===== src/rtl/memory_cycle_pkg.sv =====
// Shared encodings and default widths for the memory stage.
// No logic; imported by the interface, the MEM/WB register and the stage top.
package memory_cycle_pkg;

    localparam int DEFAULT_DW = 16;
    localparam int DEFAULT_AW = 3;

    localparam logic [1:0] RES_ALU = 2'b00;
    localparam logic [1:0] RES_MEM = 2'b01;
    localparam logic [1:0] RES_PC4 = 2'b10;

    typedef enum logic {
        S_IDLE = 1'b0,
        S_WAIT = 1'b1
    } state_t;

    // A load is recognised only by the 01 encoding, so 11 falls through as a plain ALU op.
    function automatic logic isMemOp(input logic valid, input logic memWrite,
                                     input logic [1:0] resultSrc);
        return valid & (memWrite | (resultSrc == RES_MEM));
    endfunction

endpackage


===== src/rtl/memory_cycle_if.sv =====
// Data-memory req/ack bus between the memory stage (master) and the memory (slave).
// Latency: none (wires only); backpressure: master holds the request until ack.
interface memory_cycle_if
    import memory_cycle_pkg::*;
#(
    parameter int DW = DEFAULT_DW
) ();

    logic          dmem_req;
    logic          dmem_we;
    logic [DW-1:0] dmem_addr;
    logic [DW-1:0] dmem_wdata;
    logic [DW-1:0] dmem_rdata;
    logic          dmem_ack;

    modport master (
        output dmem_req,
        output dmem_we,
        output dmem_addr,
        output dmem_wdata,
        input  dmem_rdata,
        input  dmem_ack
    );

    modport slave (
        input  dmem_req,
        input  dmem_we,
        input  dmem_addr,
        input  dmem_wdata,
        output dmem_rdata,
        output dmem_ack
    );

endinterface


===== src/rtl/memory_cycle_mem_wb_reg.sv =====
// MEM/WB pipeline register: load captures a full slot, otherwise a bubble is written.
// Latency: 1 cycle; backpressure: none, every edge is either a load or a bubble.
module mem_wb_reg
    import memory_cycle_pkg::*;
#(
    parameter int DW = DEFAULT_DW,
    parameter int AW = DEFAULT_AW
) (
    input  logic          clk,
    input  logic          rst,
    input  logic          load,
    input  logic          regwrite,
    input  logic [1:0]    resultSrc,
    input  logic [DW-1:0] aluResult,
    input  logic [DW-1:0] readData,
    input  logic [AW-1:0] rd,
    input  logic [DW-1:0] pcPlus4,
    output logic          RegwriteW,
    output logic [1:0]    ResultSrcW,
    output logic [DW-1:0] ALUResultW,
    output logic [DW-1:0] ReadDataW,
    output logic [AW-1:0] RdW,
    output logic [DW-1:0] pc_plus4W,
    output logic          validW
);

    always_ff @(posedge clk or posedge rst) begin
        if (rst) begin
            RegwriteW  <= 1'b0;
            ResultSrcW <= '0;
            ALUResultW <= '0;
            ReadDataW  <= '0;
            RdW        <= '0;
            pc_plus4W  <= '0;
            validW     <= 1'b0;
        end else if (load) begin
            RegwriteW  <= regwrite;
            ResultSrcW <= resultSrc;
            ALUResultW <= aluResult;
            ReadDataW  <= readData;
            RdW        <= rd;
            pc_plus4W  <= pcPlus4;
            validW     <= 1'b1;
        end else begin
            // Bubble: only the qualifiers are cleared, data fields keep their last values.
            RegwriteW  <= 1'b0;
            validW     <= 1'b0;
        end
    end

endmodule


===== src/rtl/memory_cycle.sv =====
// Memory stage: issues loads/stores on a req/ack bus, watchdogs the access, feeds MEM/WB.
// Latency: 1 cycle for ALU ops, >=2 for memory ops; backpressure: stallM holds upstream.
module memory_cycle
    import memory_cycle_pkg::*;
#(
    parameter int DW      = DEFAULT_DW,
    parameter int AW      = DEFAULT_AW,
    parameter int TIMEOUT = 15
) (
    input  logic          clk,
    input  logic          rst,
    input  logic          validM,
    input  logic          RegwriteM,
    input  logic          MemWriteM,
    input  logic [1:0]    ResultSrcM,
    input  logic [DW-1:0] ALUResultM,
    input  logic [DW-1:0] WriteDataM,
    input  logic [AW-1:0] RdM,
    input  logic [DW-1:0] pc_plus4M,
    output logic          stallM,
    memory_cycle_if.master dmem,
    output logic          RegwriteW,
    output logic [1:0]    ResultSrcW,
    output logic [DW-1:0] ALUResultW,
    output logic [DW-1:0] ReadDataW,
    output logic [AW-1:0] RdW,
    output logic [DW-1:0] pc_plus4W,
    output logic          validW,
    output logic          mem_err
);

    localparam logic [7:0] LAST_COUNT = 8'(TIMEOUT - 1);

    typedef struct packed {
        logic          regwrite;
        logic [1:0]    resultSrc;
        logic [DW-1:0] aluResult;
        logic [AW-1:0] rd;
        logic [DW-1:0] pcPlus4;
        logic          we;
    } pend_t;

    state_t        state;
    state_t        nextState;
    pend_t         pend;
    logic [7:0]    count;
    logic          memop;
    logic          issue;
    logic          finish;
    logic          timeoutHit;
    logic          loadW;
    logic          wbRegwrite;
    logic [1:0]    wbResultSrc;
    logic [DW-1:0] wbAluResult;
    logic [DW-1:0] wbReadData;
    logic [AW-1:0] wbRd;
    logic [DW-1:0] wbPcPlus4;

    assign memop = isMemOp(validM, MemWriteM, ResultSrcM);

    always_ff @(posedge clk or posedge rst) begin
        if (rst) begin
            state <= S_IDLE;
        end else begin
            state <= nextState;
        end
    end

    always_comb begin
        nextState   = state;
        stallM      = 1'b0;
        issue       = 1'b0;
        finish      = 1'b0;
        timeoutHit  = 1'b0;
        loadW       = 1'b0;
        wbRegwrite  = RegwriteM;
        wbResultSrc = ResultSrcM;
        wbAluResult = ALUResultM;
        wbReadData  = '0;
        wbRd        = RdM;
        wbPcPlus4   = pc_plus4M;
        case (state)
            S_IDLE: begin
                if (memop) begin
                    stallM    = 1'b1;
                    issue     = 1'b1;
                    nextState = S_WAIT;
                end else begin
                    loadW = validM;
                end
            end
            S_WAIT: begin
                wbRegwrite  = pend.regwrite;
                wbResultSrc = pend.resultSrc;
                wbAluResult = pend.aluResult;
                wbRd        = pend.rd;
                wbPcPlus4   = pend.pcPlus4;
                timeoutHit  = ~dmem.dmem_ack & (count == LAST_COUNT);
                // An ack arriving on the timeout cycle still completes normally.
                if (dmem.dmem_ack) begin
                    finish     = 1'b1;
                    loadW      = 1'b1;
                    wbReadData = pend.we ? '0 : dmem.dmem_rdata;
                    nextState  = S_IDLE;
                end else if (timeoutHit) begin
                    finish     = 1'b1;
                    loadW      = 1'b1;
                    wbRegwrite = 1'b0;
                    nextState  = S_IDLE;
                end else begin
                    stallM = 1'b1;
                end
            end
            default: nextState = S_IDLE;
        endcase
    end

    always_ff @(posedge clk or posedge rst) begin
        if (rst) begin
            dmem.dmem_req   <= 1'b0;
            dmem.dmem_we    <= 1'b0;
            dmem.dmem_addr  <= '0;
            dmem.dmem_wdata <= '0;
            pend            <= '0;
            count           <= '0;
            mem_err         <= 1'b0;
        end else begin
            if (issue) begin
                dmem.dmem_req   <= 1'b1;
                dmem.dmem_we    <= MemWriteM;
                dmem.dmem_addr  <= ALUResultM;
                dmem.dmem_wdata <= WriteDataM;
                pend.regwrite   <= RegwriteM;
                pend.resultSrc  <= ResultSrcM;
                pend.aluResult  <= ALUResultM;
                pend.rd         <= RdM;
                pend.pcPlus4    <= pc_plus4M;
                pend.we         <= MemWriteM;
                count           <= '0;
            end else if (finish) begin
                dmem.dmem_req <= 1'b0;
                dmem.dmem_we  <= 1'b0;
            end else if (state == S_WAIT) begin
                count <= count + 8'd1;
            end
            if (timeoutHit) begin
                mem_err <= 1'b1;
            end
        end
    end

    mem_wb_reg #(
        .DW(DW),
        .AW(AW)
    ) u_mem_wb_reg (
        .clk       (clk),
        .rst       (rst),
        .load      (loadW),
        .regwrite  (wbRegwrite),
        .resultSrc (wbResultSrc),
        .aluResult (wbAluResult),
        .readData  (wbReadData),
        .rd        (wbRd),
        .pcPlus4   (wbPcPlus4),
        .RegwriteW (RegwriteW),
        .ResultSrcW(ResultSrcW),
        .ALUResultW(ALUResultW),
        .ReadDataW (ReadDataW),
        .RdW       (RdW),
        .pc_plus4W (pc_plus4W),
        .validW    (validW)
    );

endmodule


===== src/flat_wrapper.sv =====
// flat-port wrapper written by rule: the top's interface ports become plain ports
module memory_cycle_flat import memory_cycle_pkg::*;
#(
    parameter int DW      = DEFAULT_DW,
    parameter int AW      = DEFAULT_AW,
    parameter int TIMEOUT = 15
)
  (clk, rst, validM, RegwriteM, MemWriteM, ResultSrcM, ALUResultM, WriteDataM, RdM, pc_plus4M, stallM, RegwriteW, ResultSrcW, ALUResultW, ReadDataW, RdW, pc_plus4W, validW, mem_err, dmem_dmem_req, dmem_dmem_we, dmem_dmem_addr, dmem_dmem_wdata, dmem_dmem_rdata, dmem_dmem_ack);
  memory_cycle_if #(.DW(DW)) dmem_i ();
  input  logic clk;
  input  logic rst;
  input  logic validM;
  input  logic RegwriteM;
  input  logic MemWriteM;
  input  logic [1:0] ResultSrcM;
  input  logic [DW-1:0] ALUResultM;
  input  logic [DW-1:0] WriteDataM;
  input  logic [AW-1:0] RdM;
  input  logic [DW-1:0] pc_plus4M;
  output logic stallM;
  output logic RegwriteW;
  output logic [1:0] ResultSrcW;
  output logic [DW-1:0] ALUResultW;
  output logic [DW-1:0] ReadDataW;
  output logic [AW-1:0] RdW;
  output logic [DW-1:0] pc_plus4W;
  output logic validW;
  output logic mem_err;
  output wire logic [$bits(dmem_i.dmem_req)-1:0] dmem_dmem_req;
  output wire logic [$bits(dmem_i.dmem_we)-1:0] dmem_dmem_we;
  output wire logic [$bits(dmem_i.dmem_addr)-1:0] dmem_dmem_addr;
  output wire logic [$bits(dmem_i.dmem_wdata)-1:0] dmem_dmem_wdata;
  input wire logic [$bits(dmem_i.dmem_rdata)-1:0] dmem_dmem_rdata;
  input wire logic [$bits(dmem_i.dmem_ack)-1:0] dmem_dmem_ack;
  assign dmem_dmem_req = dmem_i.dmem_req;
  assign dmem_dmem_we = dmem_i.dmem_we;
  assign dmem_dmem_addr = dmem_i.dmem_addr;
  assign dmem_dmem_wdata = dmem_i.dmem_wdata;
  assign dmem_i.dmem_rdata = dmem_dmem_rdata;
  assign dmem_i.dmem_ack = dmem_dmem_ack;
  memory_cycle #(.DW(DW), .AW(AW), .TIMEOUT(TIMEOUT)) u_core (.clk(clk), .rst(rst), .validM(validM), .RegwriteM(RegwriteM), .MemWriteM(MemWriteM), .ResultSrcM(ResultSrcM), .ALUResultM(ALUResultM), .WriteDataM(WriteDataM), .RdM(RdM), .pc_plus4M(pc_plus4M), .stallM(stallM), .dmem(dmem_i), .RegwriteW(RegwriteW), .ResultSrcW(ResultSrcW), .ALUResultW(ALUResultW), .ReadDataW(ReadDataW), .RdW(RdW), .pc_plus4W(pc_plus4W), .validW(validW), .mem_err(mem_err));
endmodule

===== config.mk =====
export PLATFORM = asap7
export DESIGN_NAME = memory_cycle_flat
export DESIGN_NICKNAME = d
export VERILOG_FILES = /design/src/rtl/memory_cycle_pkg.sv /design/src/rtl/memory_cycle_if.sv /design/src/rtl/memory_cycle_mem_wb_reg.sv /design/src/rtl/memory_cycle.sv /design/src/flat_wrapper.sv
export SDC_FILE = /design/constraint.sdc
export NUM_CORES = 1
export LEC_CHECK = 0
export BUFFER_PORTS_ARGS = -buffer_cell BUFx2_ASAP7_75t_R
export CAP_MARGIN = 10
export CORE_MARGIN = 2.5
export CORE_UTILIZATION = 45
export CORNER = TC
export CTS_BUF_LIST = BUFx16f_ASAP7_75t_R
export DETAILED_ROUTE_END_ITERATION = 16
export PLACE_DENSITY = 0.69
export SKIP_CTS_REPAIR_TIMING = 1
export SYNTH_ARGS = -nofsm -noshare
export SYNTH_HDL_FRONTEND = slang
export SYNTH_HIERARCHICAL = 1
export SYNTH_MINIMUM_KEEP_SIZE = 0
export SYNTH_SLANG_ARGS = --single-unit

===== constraint.sdc =====
# times in ps, capacitances in fF
create_clock -name clk -period 450 [get_ports clk]
set_input_delay 67.5 -clock clk [delete_from_list [all_inputs] [get_ports clk]]
set_output_delay 67.5 -clock clk [all_outputs]
set_load 0.5 [all_outputs]

==> flow_summary_export.csv, run 1 <==
group,metric,value,unit
final_layout,final_common_cell,"INVx1",
pwr,p_leak,81.24,nW
synth,syn_area,93.27,µm²
critical_path,crit_path_max_fanout,70,
synth,avgSynthCellArea,0.1319,µm²
place,hpwl,1548,µm
timing,setup_viol,0,
global_routing,grt_overflow_total,0,
synth,yosys_register_bits,122,
timing,final-hold-violation-count,0,
timing,worst_slew_pin_slew,253.0,ps
die,die_y,19.40,µm
global_routing,grt_use_total,6.591,%
synth,postSynthCellCount,707,
cts,cts_buffer_depth,2,
final_layout,nets,1037,
pwr,power_density,10620,nW/µm²
cts,cts_tree,"done",
cts,clk_latency,58,ps
die,dieArea,376.2,µm²
timing,max_freq,2.773,GHz
final_layout,antenna_cells,0,
die,fp.coreArea,200.9,µm²
global_routing,grt_max_degree,71,
timing,fin_skew,5.852,ps
final_layout,syn2layout_area_growth,23.79,%
critical_path,path_buf_inv,1,
drt,drtIter0Drc,98,
worst_hold_path,hold_path_class,"in -> reg",
pwr,ir_drop,4310,µV
global_routing,grt_pass1_vias,5821,
synth,synth.distinct_cells,28,
critical_path,slowest_stage,"DFFASRHQNx1",
place,port_buffers,165,
cts,clockRootBuffer,"BUFx16f",
timing,slew_violations,0,
run,max_cap_viol_count,0,
drt,dr_total_vias,6471,
die,pin_count,166,
drt,m4WireLength,241,µm
drt,avgViaCountPerCell,5.997,
die,initial_core_util,46.42,%
drt,drtPass1Iterations,4,
timing,setup_tns,0,ps
drt,ant_nets,0,
synth,synth_warnings,34,
drt,drt-m2-wl,814,µm
cts,htreeDepth,4,
place,place.gp.congestion,0.5374,
critical_path,worstPathCellList,"AND5x2 -> NAND2x2 -> AOI21x1 -> AO21x2 -> BUFx6f -> NAND2x1 -> OA21x2",
run_status,status,"completed",
die,dieWidth,19.40,µm
critical_path,worst_setup_path_start_kind,"register",
final_layout,drive_above_1_share,39.18,%
cts,cts_buffers,17,
cts,clk_pin_slew_worst_paths,11,ps
die,rows,52,
timing,period_share,80.13,%
cts,numClockSinks,122,
timing,rsz0062_at_grt,"no",
critical_path,slowest_delay,73,ps
critical_path,end_kind,"register",
timing,max_slew_margin,20.93,%
drt,totalWireLength,2062,µm
timing,layout_min_cycle_time,360.6,ps
critical_path,critPathArrivalTime,396,ps
final_layout,final_core_util,57.47,%
critical_path,cp_top_family,"simple AND/OR/NAND/NOR gates",
drt,wl_per_cell,1.911,µm
final_layout,final_cell_mix,"174 x INVx1, 165 x BUFx2, 143 x OA21x2",
critical_path,worstPathRequired,486,ps
critical_path,critPathKind,"reg -> reg",
drt,drc,0,
drt,wl_m3,873,µm
global_routing,grt_pass1_wl,3183,µm
drt,highest_layer,"M5",
synth,synth_seq_area_share,49.59,%
stage by stage:
| step | total power [W] | hold WS, ps | instance area [µm²] | std cells | setup slack, ps |
|---|---|---|---|---|---|
| 2_1_floorplan | 0.0007268 | 53.60 | 98.52 | 827 | 151.2 |
| 3_3_place_gp | 0.0008181 | 55.74 | 109.1 | 1047 | 106.1 |
| 3_5_place_dp | 0.0008214 | 55.57 | 109.1 | 1047 | 101.3 |
| 4_1_cts | 0.001238 | 25.98 | 115.5 | 1079 | 84.94 |
| 5_1_grt | 0.001272 | 29.56 | 115.5 | 1079 | 84.38 |
| 6_report | 0.001226 | 33.12 | 115.5 | 1079 | 89.42 |
where the power goes:
group / internal, W / leakage [nW] / switching, W
combinational: 0.000200 / 49.3 / 0.000172
clock: 0.000266 / 9.52 / 0.000150
sequential: 0.000403 / 22.4 / 0.0000357
total: 0.000868 / 81.2 / 0.000358
layer usage:
layer  vias to the layer above  global-route usage (%)
M1                        2528                       -
M2                        3467                   14.56
M3                         371                   11.32
M4                         105                   3.630
M5                           0                   3.182
M6                           0                       0
M7                           -                       0
worst paths after layout:
kind | start | end | slack, ps | cells after the start
max | u_core/count[6]$_DFFE_PP0P_ | u_core/u_mem_wb_reg/ALUResultW[8]$_DFFE_PP0P_ | 89 | 7
min | WriteDataM[8] | u_core/dmem.dmem_wdata[8]$_DFFE_PP0P_ | 33 | 2
min reg2reg | u_core/mem_err$_DFFE_PP0P_ | u_core/mem_err$_DFFE_PP0P_ | 56 | 1
max in group asynchronous | rst | u_core/pend[1]$_DFFE_PP0P_ | 280 | 3
max reg2reg | u_core/count[6]$_DFFE_PP0P_ | u_core/u_mem_wb_reg/ALUResultW[8]$_DFFE_PP0P_ | 89 | 7
min in group asynchronous | rst | u_core/pend[21]$_DFFE_PP0P_ | 60 | 2
layout make-up:
cell class / count / area (µm²)
Clock buffer: 17 / 5.453
Clock inverter: 15 / 0.9040
Fill cell: 1171 / 85.45
Inverter: 174 / 7.655
Multi-Input combinational cell: 352 / 33.93
Sequential cell: 122 / 46.25
Tap cell: 104 / 3.033
Tie cell: 122 / 5.336
Timing Repair Buffer: 173 / 12.90
synthesized netlist by cell type (all sizes together):
master | number | area [µm²]
AND2 | 19 | 1.779
AND3 | 6 | 0.5395
AND5 | 1 | 0.2916
AO21 | 60 | 5.249
AO32 | 3 | 0.3499
AOI21 | 1 | 0.1166
BUF | 57 | 5.424
DFFASRHQN | 122 | 46.25
INV | 174 | 7.611
NAND2 | 98 | 8.690
NOR3 | 1 | 0.1604
OA21 | 143 | 14.59
OA211 | 1 | 0.1166
OAI21 | 7 | 0.8165
OR2 | 4 | 0.3499
OR3 | 5 | 0.4666
OR4 | 2 | 0.2187
TIEHI | 2 | 0.08748
XOR2 | 1 | 0.1604
flip-flops by register name, summed over array words and instances (netlist names), 2 cells and up:
| name | cells |
|---|---|
| u_core/u_mem_wb_reg/pc_plus4W | 16 |
| u_core/u_mem_wb_reg/RdW | 3 |
| u_core/pend | 39 |
| u_core/u_mem_wb_reg/ReadDataW | 16 |
| u_core/u_mem_wb_reg/ALUResultW | 16 |
| u_core/count | 8 |
| u_core/dmem.dmem_wdata | 16 |
| u_core/u_mem_wb_reg/ResultSrcW | 2 |
cells by family after synthesis:
family          count (synthesis)  synth area share, %
simple gates                  136                13.40
buf+inv                       231                13.98
xor+xnor                        1               0.1720
compound gates                215                22.78
other cells                     2              0.09379
flops                         122                49.59
(Power assumes the default switching activity.)
==> run 2: changes to the inputs <==
- clock period: 450 -> 360 ps (I/O delays scaled with it)
==> flow_summary_export.csv, run 2 (synthesis results as in run 1) <==
group,metric,value,unit
final_layout,antenna_cells,0,
timing,fin_skew,6.393,ps
drt,m4WireLength,249,µm
timing,max_freq,2.890,GHz
run_status,status,"completed",
pwr,ir_drop,4722,µV
final_layout,nets,1038,
timing,worst_slew_pin_slew,244.9,ps
final_layout,final_cell_mix,"174 x INVx1, 165 x BUFx2, 143 x OA21x2",
drt,drt-m2-wl,812,µm
pwr,clockPowerShare,33.8,%
pwr,p_switching,0.0004453,W
global_routing,grt_most_used_layer,"M2",
drt,drc,0,
timing,slew_violations,0,
pwr,combPwrFrac,30.4,%
timing,rsz0062_at_grt,"no",
global_routing,m2_usage,14.48,%
critical_path,worstPathRequired,396,ps
drt,dr_total_vias,6371,
die,dieArea,376.2,µm²
cts,clockRootBuffer,"BUFx16f",
pwr,power_density,13240,nW/µm²
cts,numClockSinks,122,
die,fp.coreArea,200.9,µm²
worst_hold_path,hold_path_class,"in -> reg",
cts,clk_latency,59,ps
cts,cts_buffer_depth,2,
die,pin_count,166,
drt,drtIter0Drc,62,
drt,avgViaCountPerCell,5.905,
global_routing,grt_use_total,6.613,%
drt,totalWireLength,2065,µm
timing,max_slew_margin,23.46,%
final_layout,final_common_cell,"INVx1",
critical_path,end_kind,"register",
pwr,p_seq_share,35.8,%
die,initial_core_util,46.42,%
critical_path,critPathArrivalTime,382,ps
global_routing,grt_pass1_vias,5830,
die,die_y,19.40,µm
place,hpwl,1536,µm
pwr,p_int,0.001086,W
final_layout,syn2layout_area_growth,23.96,%
drt,wl_per_cell,1.914,µm
global_routing,grt_use_m3,11.41,%
timing,setup_tns,0,ps
run,max_cap_viol_count,0,
final_layout,largest_register_ffs,39,
die,dieWidth,19.40,µm
die,rows,52,
pwr,p_leak,81.59,nW
timing,layout_min_cycle_time,346.1,ps
place,port_buffers,165,
drt,wl_m3,876,µm
critical_path,crit_path_max_fanout,67,
final_layout,final_core_util,57.55,%
cts,cts_buffers,17,
timing,setup_viol,0,
drt,ant_nets,0,
cts,htreeDepth,4,
final_layout,regMostFlops,"u_core/pend",
global_routing,grt_overflow_total,0,
cts,clk_pin_slew_worst_paths,11,ps
timing,period_share,96.13,%
critical_path,critPathKind,"reg -> reg",
global_routing,grt_max_degree,68,
pwr,swShare,29.08,%
final_layout,drive_above_1_share,39.18,%
drt,drtPass1Iterations,3,
global_routing,grt_pass1_wl,3206,µm
global_routing,grt_use_m4,4.139,%
critical_path,worst_setup_path_start_kind,"register",
timing,final-hold-violation-count,0,
place,place.gp.congestion,0.5246,
cts,cts_tree,"done",
## run 2: through the flow
step / hold WS [ps] / setup WS (ps) / cell area (µm²) / power [W] / std cells
floorplan: 53.60 / 74.73 / 98.52 / 0.0009085 / 827
global placement: 57.95 / 43.90 / 109.3 / 0.001023 / 1048
detailed placement: 56.68 / 42.94 / 109.3 / 0.001027 / 1048
CTS: 15.40 / 10.51 / 115.6 / 0.001546 / 1079
global route: 13.97 / 1.828 / 115.6 / 0.001589 / 1079
finish: 16.21 / 13.93 / 115.6 / 0.001531 / 1079
## run 2: path summary, 6_finish.rpt
check / start / endpoint / slack (ps) / depth (start not counted)
hold / removal: WriteDataM[10] / u_core/dmem.dmem_wdata[10]$_DFFE_PP0P_ / 16 / 2
setup reg to reg: u_core/count[4]$_DFFE_PP0P_ / u_core/u_mem_wb_reg/ReadDataW[3]$_DFFE_PP0P_ / 14 / 7
max in group asynchronous: rst / u_core/u_mem_wb_reg/pc_plus4W[1]$_DFFE_PP0P_ / 250 / 2
hold reg to reg: u_core/mem_err$_DFFE_PP0P_ / u_core/mem_err$_DFFE_PP0P_ / 56 / 1
min in group asynchronous: rst / u_core/pend[21]$_DFFE_PP0P_ / 32 / 3
setup / recovery: u_core/count[4]$_DFFE_PP0P_ / u_core/u_mem_wb_reg/ReadDataW[3]$_DFFE_PP0P_ / 14 / 7
## run 2: routing by layer
layer | part of all wire, % | up-vias
M2 | 39 | 3405
M5 | 6.1 | 0
M6 | 0 | 0
M3 | 42 | 340
M7 | 0 | -
M4 | 12 | 97
M1 | - | 2529
## run 2: cell type report
class / count / area, µm²
clock inverter: 14 / 0.8602
timing repair buffer: 174 / 13.11
tie: 122 / 5.336
fill: 1151 / 85.29
multi-input combinational: 352 / 33.93
sequential: 122 / 46.25
clock buffer: 17 / 5.453
tap: 104 / 3.033
inverter: 174 / 7.655
## run 2: critical path, cell delays in order, from the launching register on
cell	delay [ps]
DFFASRHQNx1	74
AND5x2	42
NAND2x2	18
AOI21x1	18
AO21x2	36
BUFx6f	32
NAND2x1	37
OA21x2	27
## run 2: power groups by stage
| stage | sequential [W] | combinational [W] | clock, W |
|---|---|---|---|
| after floorplan | 0.000550 | 0.000359 | 0 |
| after global routing | 0.000554 | 0.000498 | 0.000538 |
| after detailed placement | 0.000555 | 0.000472 | 0 |
| final | 0.000548 | 0.000465 | 0.000518 |
| after CTS | 0.000549 | 0.000474 | 0.000523 |
| after global placement | 0.000553 | 0.000470 | 0 |
==> run 3: changes to the inputs <==
- PLACE_DENSITY: 0.69 -> 0.72
- clock period: 360 -> 310 ps (I/O delays scaled with it)
==> flow_summary_export.csv, run 3 (synthesis results as in run 1) <==
group,metric,value,unit
run_status,status,"completed",
critical_path,slowest_delay,70,ps
final_layout,fin_cells,1094,
drt,drtPass1Iterations,2,
critical_path,r2r_start,"u_core/count[5]$_DFFE_PP0P_",
final_layout,nets,1053,
timing,setup_viol,0,
final_layout,multiInputGateArea,33.93,µm²
place,port_buffers,165,
critical_path,crit_path_max_fanout,36,
critical_path,worst_setup_path_start_kind,"register",
drt,ant_nets,0,
global_routing,grt_use_m4,4.312,%
critical_path,critPathArrivalTime,339,ps
drt,drtIter0Drc,131,
cts,clk_pin_slew_worst_paths,11,ps
cts,cts_buffers,17,
worst_hold_path,hold_path_class,"in -> async",
cts,htreeDepth,4,
timing,rsz0062_at_grt,"no",
global_routing,grt_use_m3,11.73,%
die,dieWidth,19.40,µm
drt,avgViaCountPerCell,5.931,
die,initial_core_util,46.42,%
critical_path,reg2reg_slack,8,ps
global_routing,m2_usage,14.69,%
cts,cts_tree,"done",
global_routing,grt_most_used_layer,"M2",
critical_path,cp_top_family,"simple AND/OR/NAND/NOR gates",
critical_path,worstPathCellList,"AND5x2 -> NAND2x2 -> AOI21x1 -> AO21x2 -> BUFx6f -> NAND2x1 -> OA21x2",
timing,setup_tns,0,ps
global_routing,grt_pass1_vias,5986,
timing,final-hold-violation-count,0,
drt,wl_per_cell,1.939,µm
pwr,total_power,0.001791,W
place,dp_cells,1060,
critical_path,critPathKind,"reg -> reg",
final_layout,nFillCells,1151,
cts,cts_buffer_depth,2,
die,dieArea,376.2,µm²
pwr,ir_drop,6147,µV
die,fp.coreArea,200.9,µm²
final_layout,final_cell_mix,"175 x INVx1, 165 x BUFx2, 143 x OA21x2",
die,pin_count,166,
final_layout,regMostFlops,"u_core/pend",
critical_path,worstPathRequired,347,ps
cts,numClockSinks,122,
critical_path,slowest_stage,"DFFASRHQNx1",
drt,dr_total_vias,6489,
timing,worst_slew_pin_slew,116.1,ps
timing,max_freq,3.314,GHz
final_layout,antenna_cells,0,
final_layout,final_area,117.0,µm²
die,rows,52,
cts,clk_latency,60,ps
critical_path,r2r-end,"u_core/u_mem_wb_reg/ReadDataW[6]$_DFFE_PP0P_",
final_layout,final_common_cell,"INVx1",
critical_path,rr_worst_depth,7,
timing,layout_min_cycle_time,301.7,ps
place,dpl_cell_area,110.4,µm²
critical_path,end_kind,"register",
die,die_y,19.40,µm
pwr,power_density,15310,nW/µm²
drt,totalWireLength,2121,µm
final_layout,register_area,46.25,µm²
final_layout,drive_above_1_share,40.00,%
global_routing,grt_use_total,6.820,%
final_layout,syn2layout_area_growth,25.43,%
cts,clockRootBuffer,"BUFx16f",
run,max_cap_viol_count,0,
timing,period_share,97.33,%
timing,fin_skew,6.953,ps
global_routing,grt_overflow_total,0,
pwr,p_leak,83.61,nW
timing,max_slew_margin,63.71,%
global_routing,grt_pass1_wl,3298,µm
place,hpwl,1609,µm
timing,slew_violations,0,
drt,drc,0,
critical_path,path_buf_inv,1,
place,place.gp.congestion,0.5310,
global_routing,grt_max_degree,43,
final_layout,largest_register_ffs,39,
[run 3: stage by stage]
stage	hold WS (ps)	setup WS (ps)	util, %
global route	8.721	0.5582	58.23
finish	11.03	8.267	58.23
detailed placement	58.20	15.46	54.96
floorplan	53.60	29.53	-
global placement	57.73	21.07	54.96
CTS	8.482	-4.467	58.10
[run 3: where the power goes]
| group | switching, W | internal (W) |
|---|---|---|
| Clock | 0.000220 | 0.000385 |
| Sequential | 0.0000496 | 0.000585 |
| Combinational | 0.000254 | 0.000298 |
| Total | 0.000523 | 0.00127 |
[run 3: how the worst max path moves through the flow]
stage | endpoint | cells after the start | startpoint | slack (ps)
2_1_floorplan | u_core/u_mem_wb_reg/RdW[0]$_DFFE_PP0P_ | 8 | u_core/count[4]$_DFFE_PP0P_ | 30
3_3_place_gp | u_core/u_mem_wb_reg/ReadDataW[13]$_DFFE_PP0P_ | 7 | u_core/count[5]$_DFFE_PP0P_ | 21
3_5_place_dp | u_core/u_mem_wb_reg/ReadDataW[6]$_DFFE_PP0P_ | 7 | u_core/count[5]$_DFFE_PP0P_ | 15
4_1_cts | stallM | 4 | u_core/count[5]$_DFFE_PP0P_ | -4
5_1_grt | stallM | 4 | u_core/count[5]$_DFFE_PP0P_ | 0.6
6_report | u_core/u_mem_wb_reg/ReadDataW[6]$_DFFE_PP0P_ | 7 | u_core/count[5]$_DFFE_PP0P_ | 8
[run 3: cell type report]
type	instances	share of cell area, %
flip-flops and latches	122	39.53
inverters	174	6.543
repair buffers	189	12.38
clock buffers	17	4.661
well taps	104	2.592
multi-input cells	352	29.00
clock inverters	14	0.7353
tie cells	122	4.561
[run 3: routing by layer]
metal | vias to the layer above | wire length (µm)
M1 | 2559 | -
M2 | 3477 | 814
M3 | 353 | 893
M4 | 100 | 273
M5 | 0 | 139
M6 | 0 | 0
M7 | - | 0
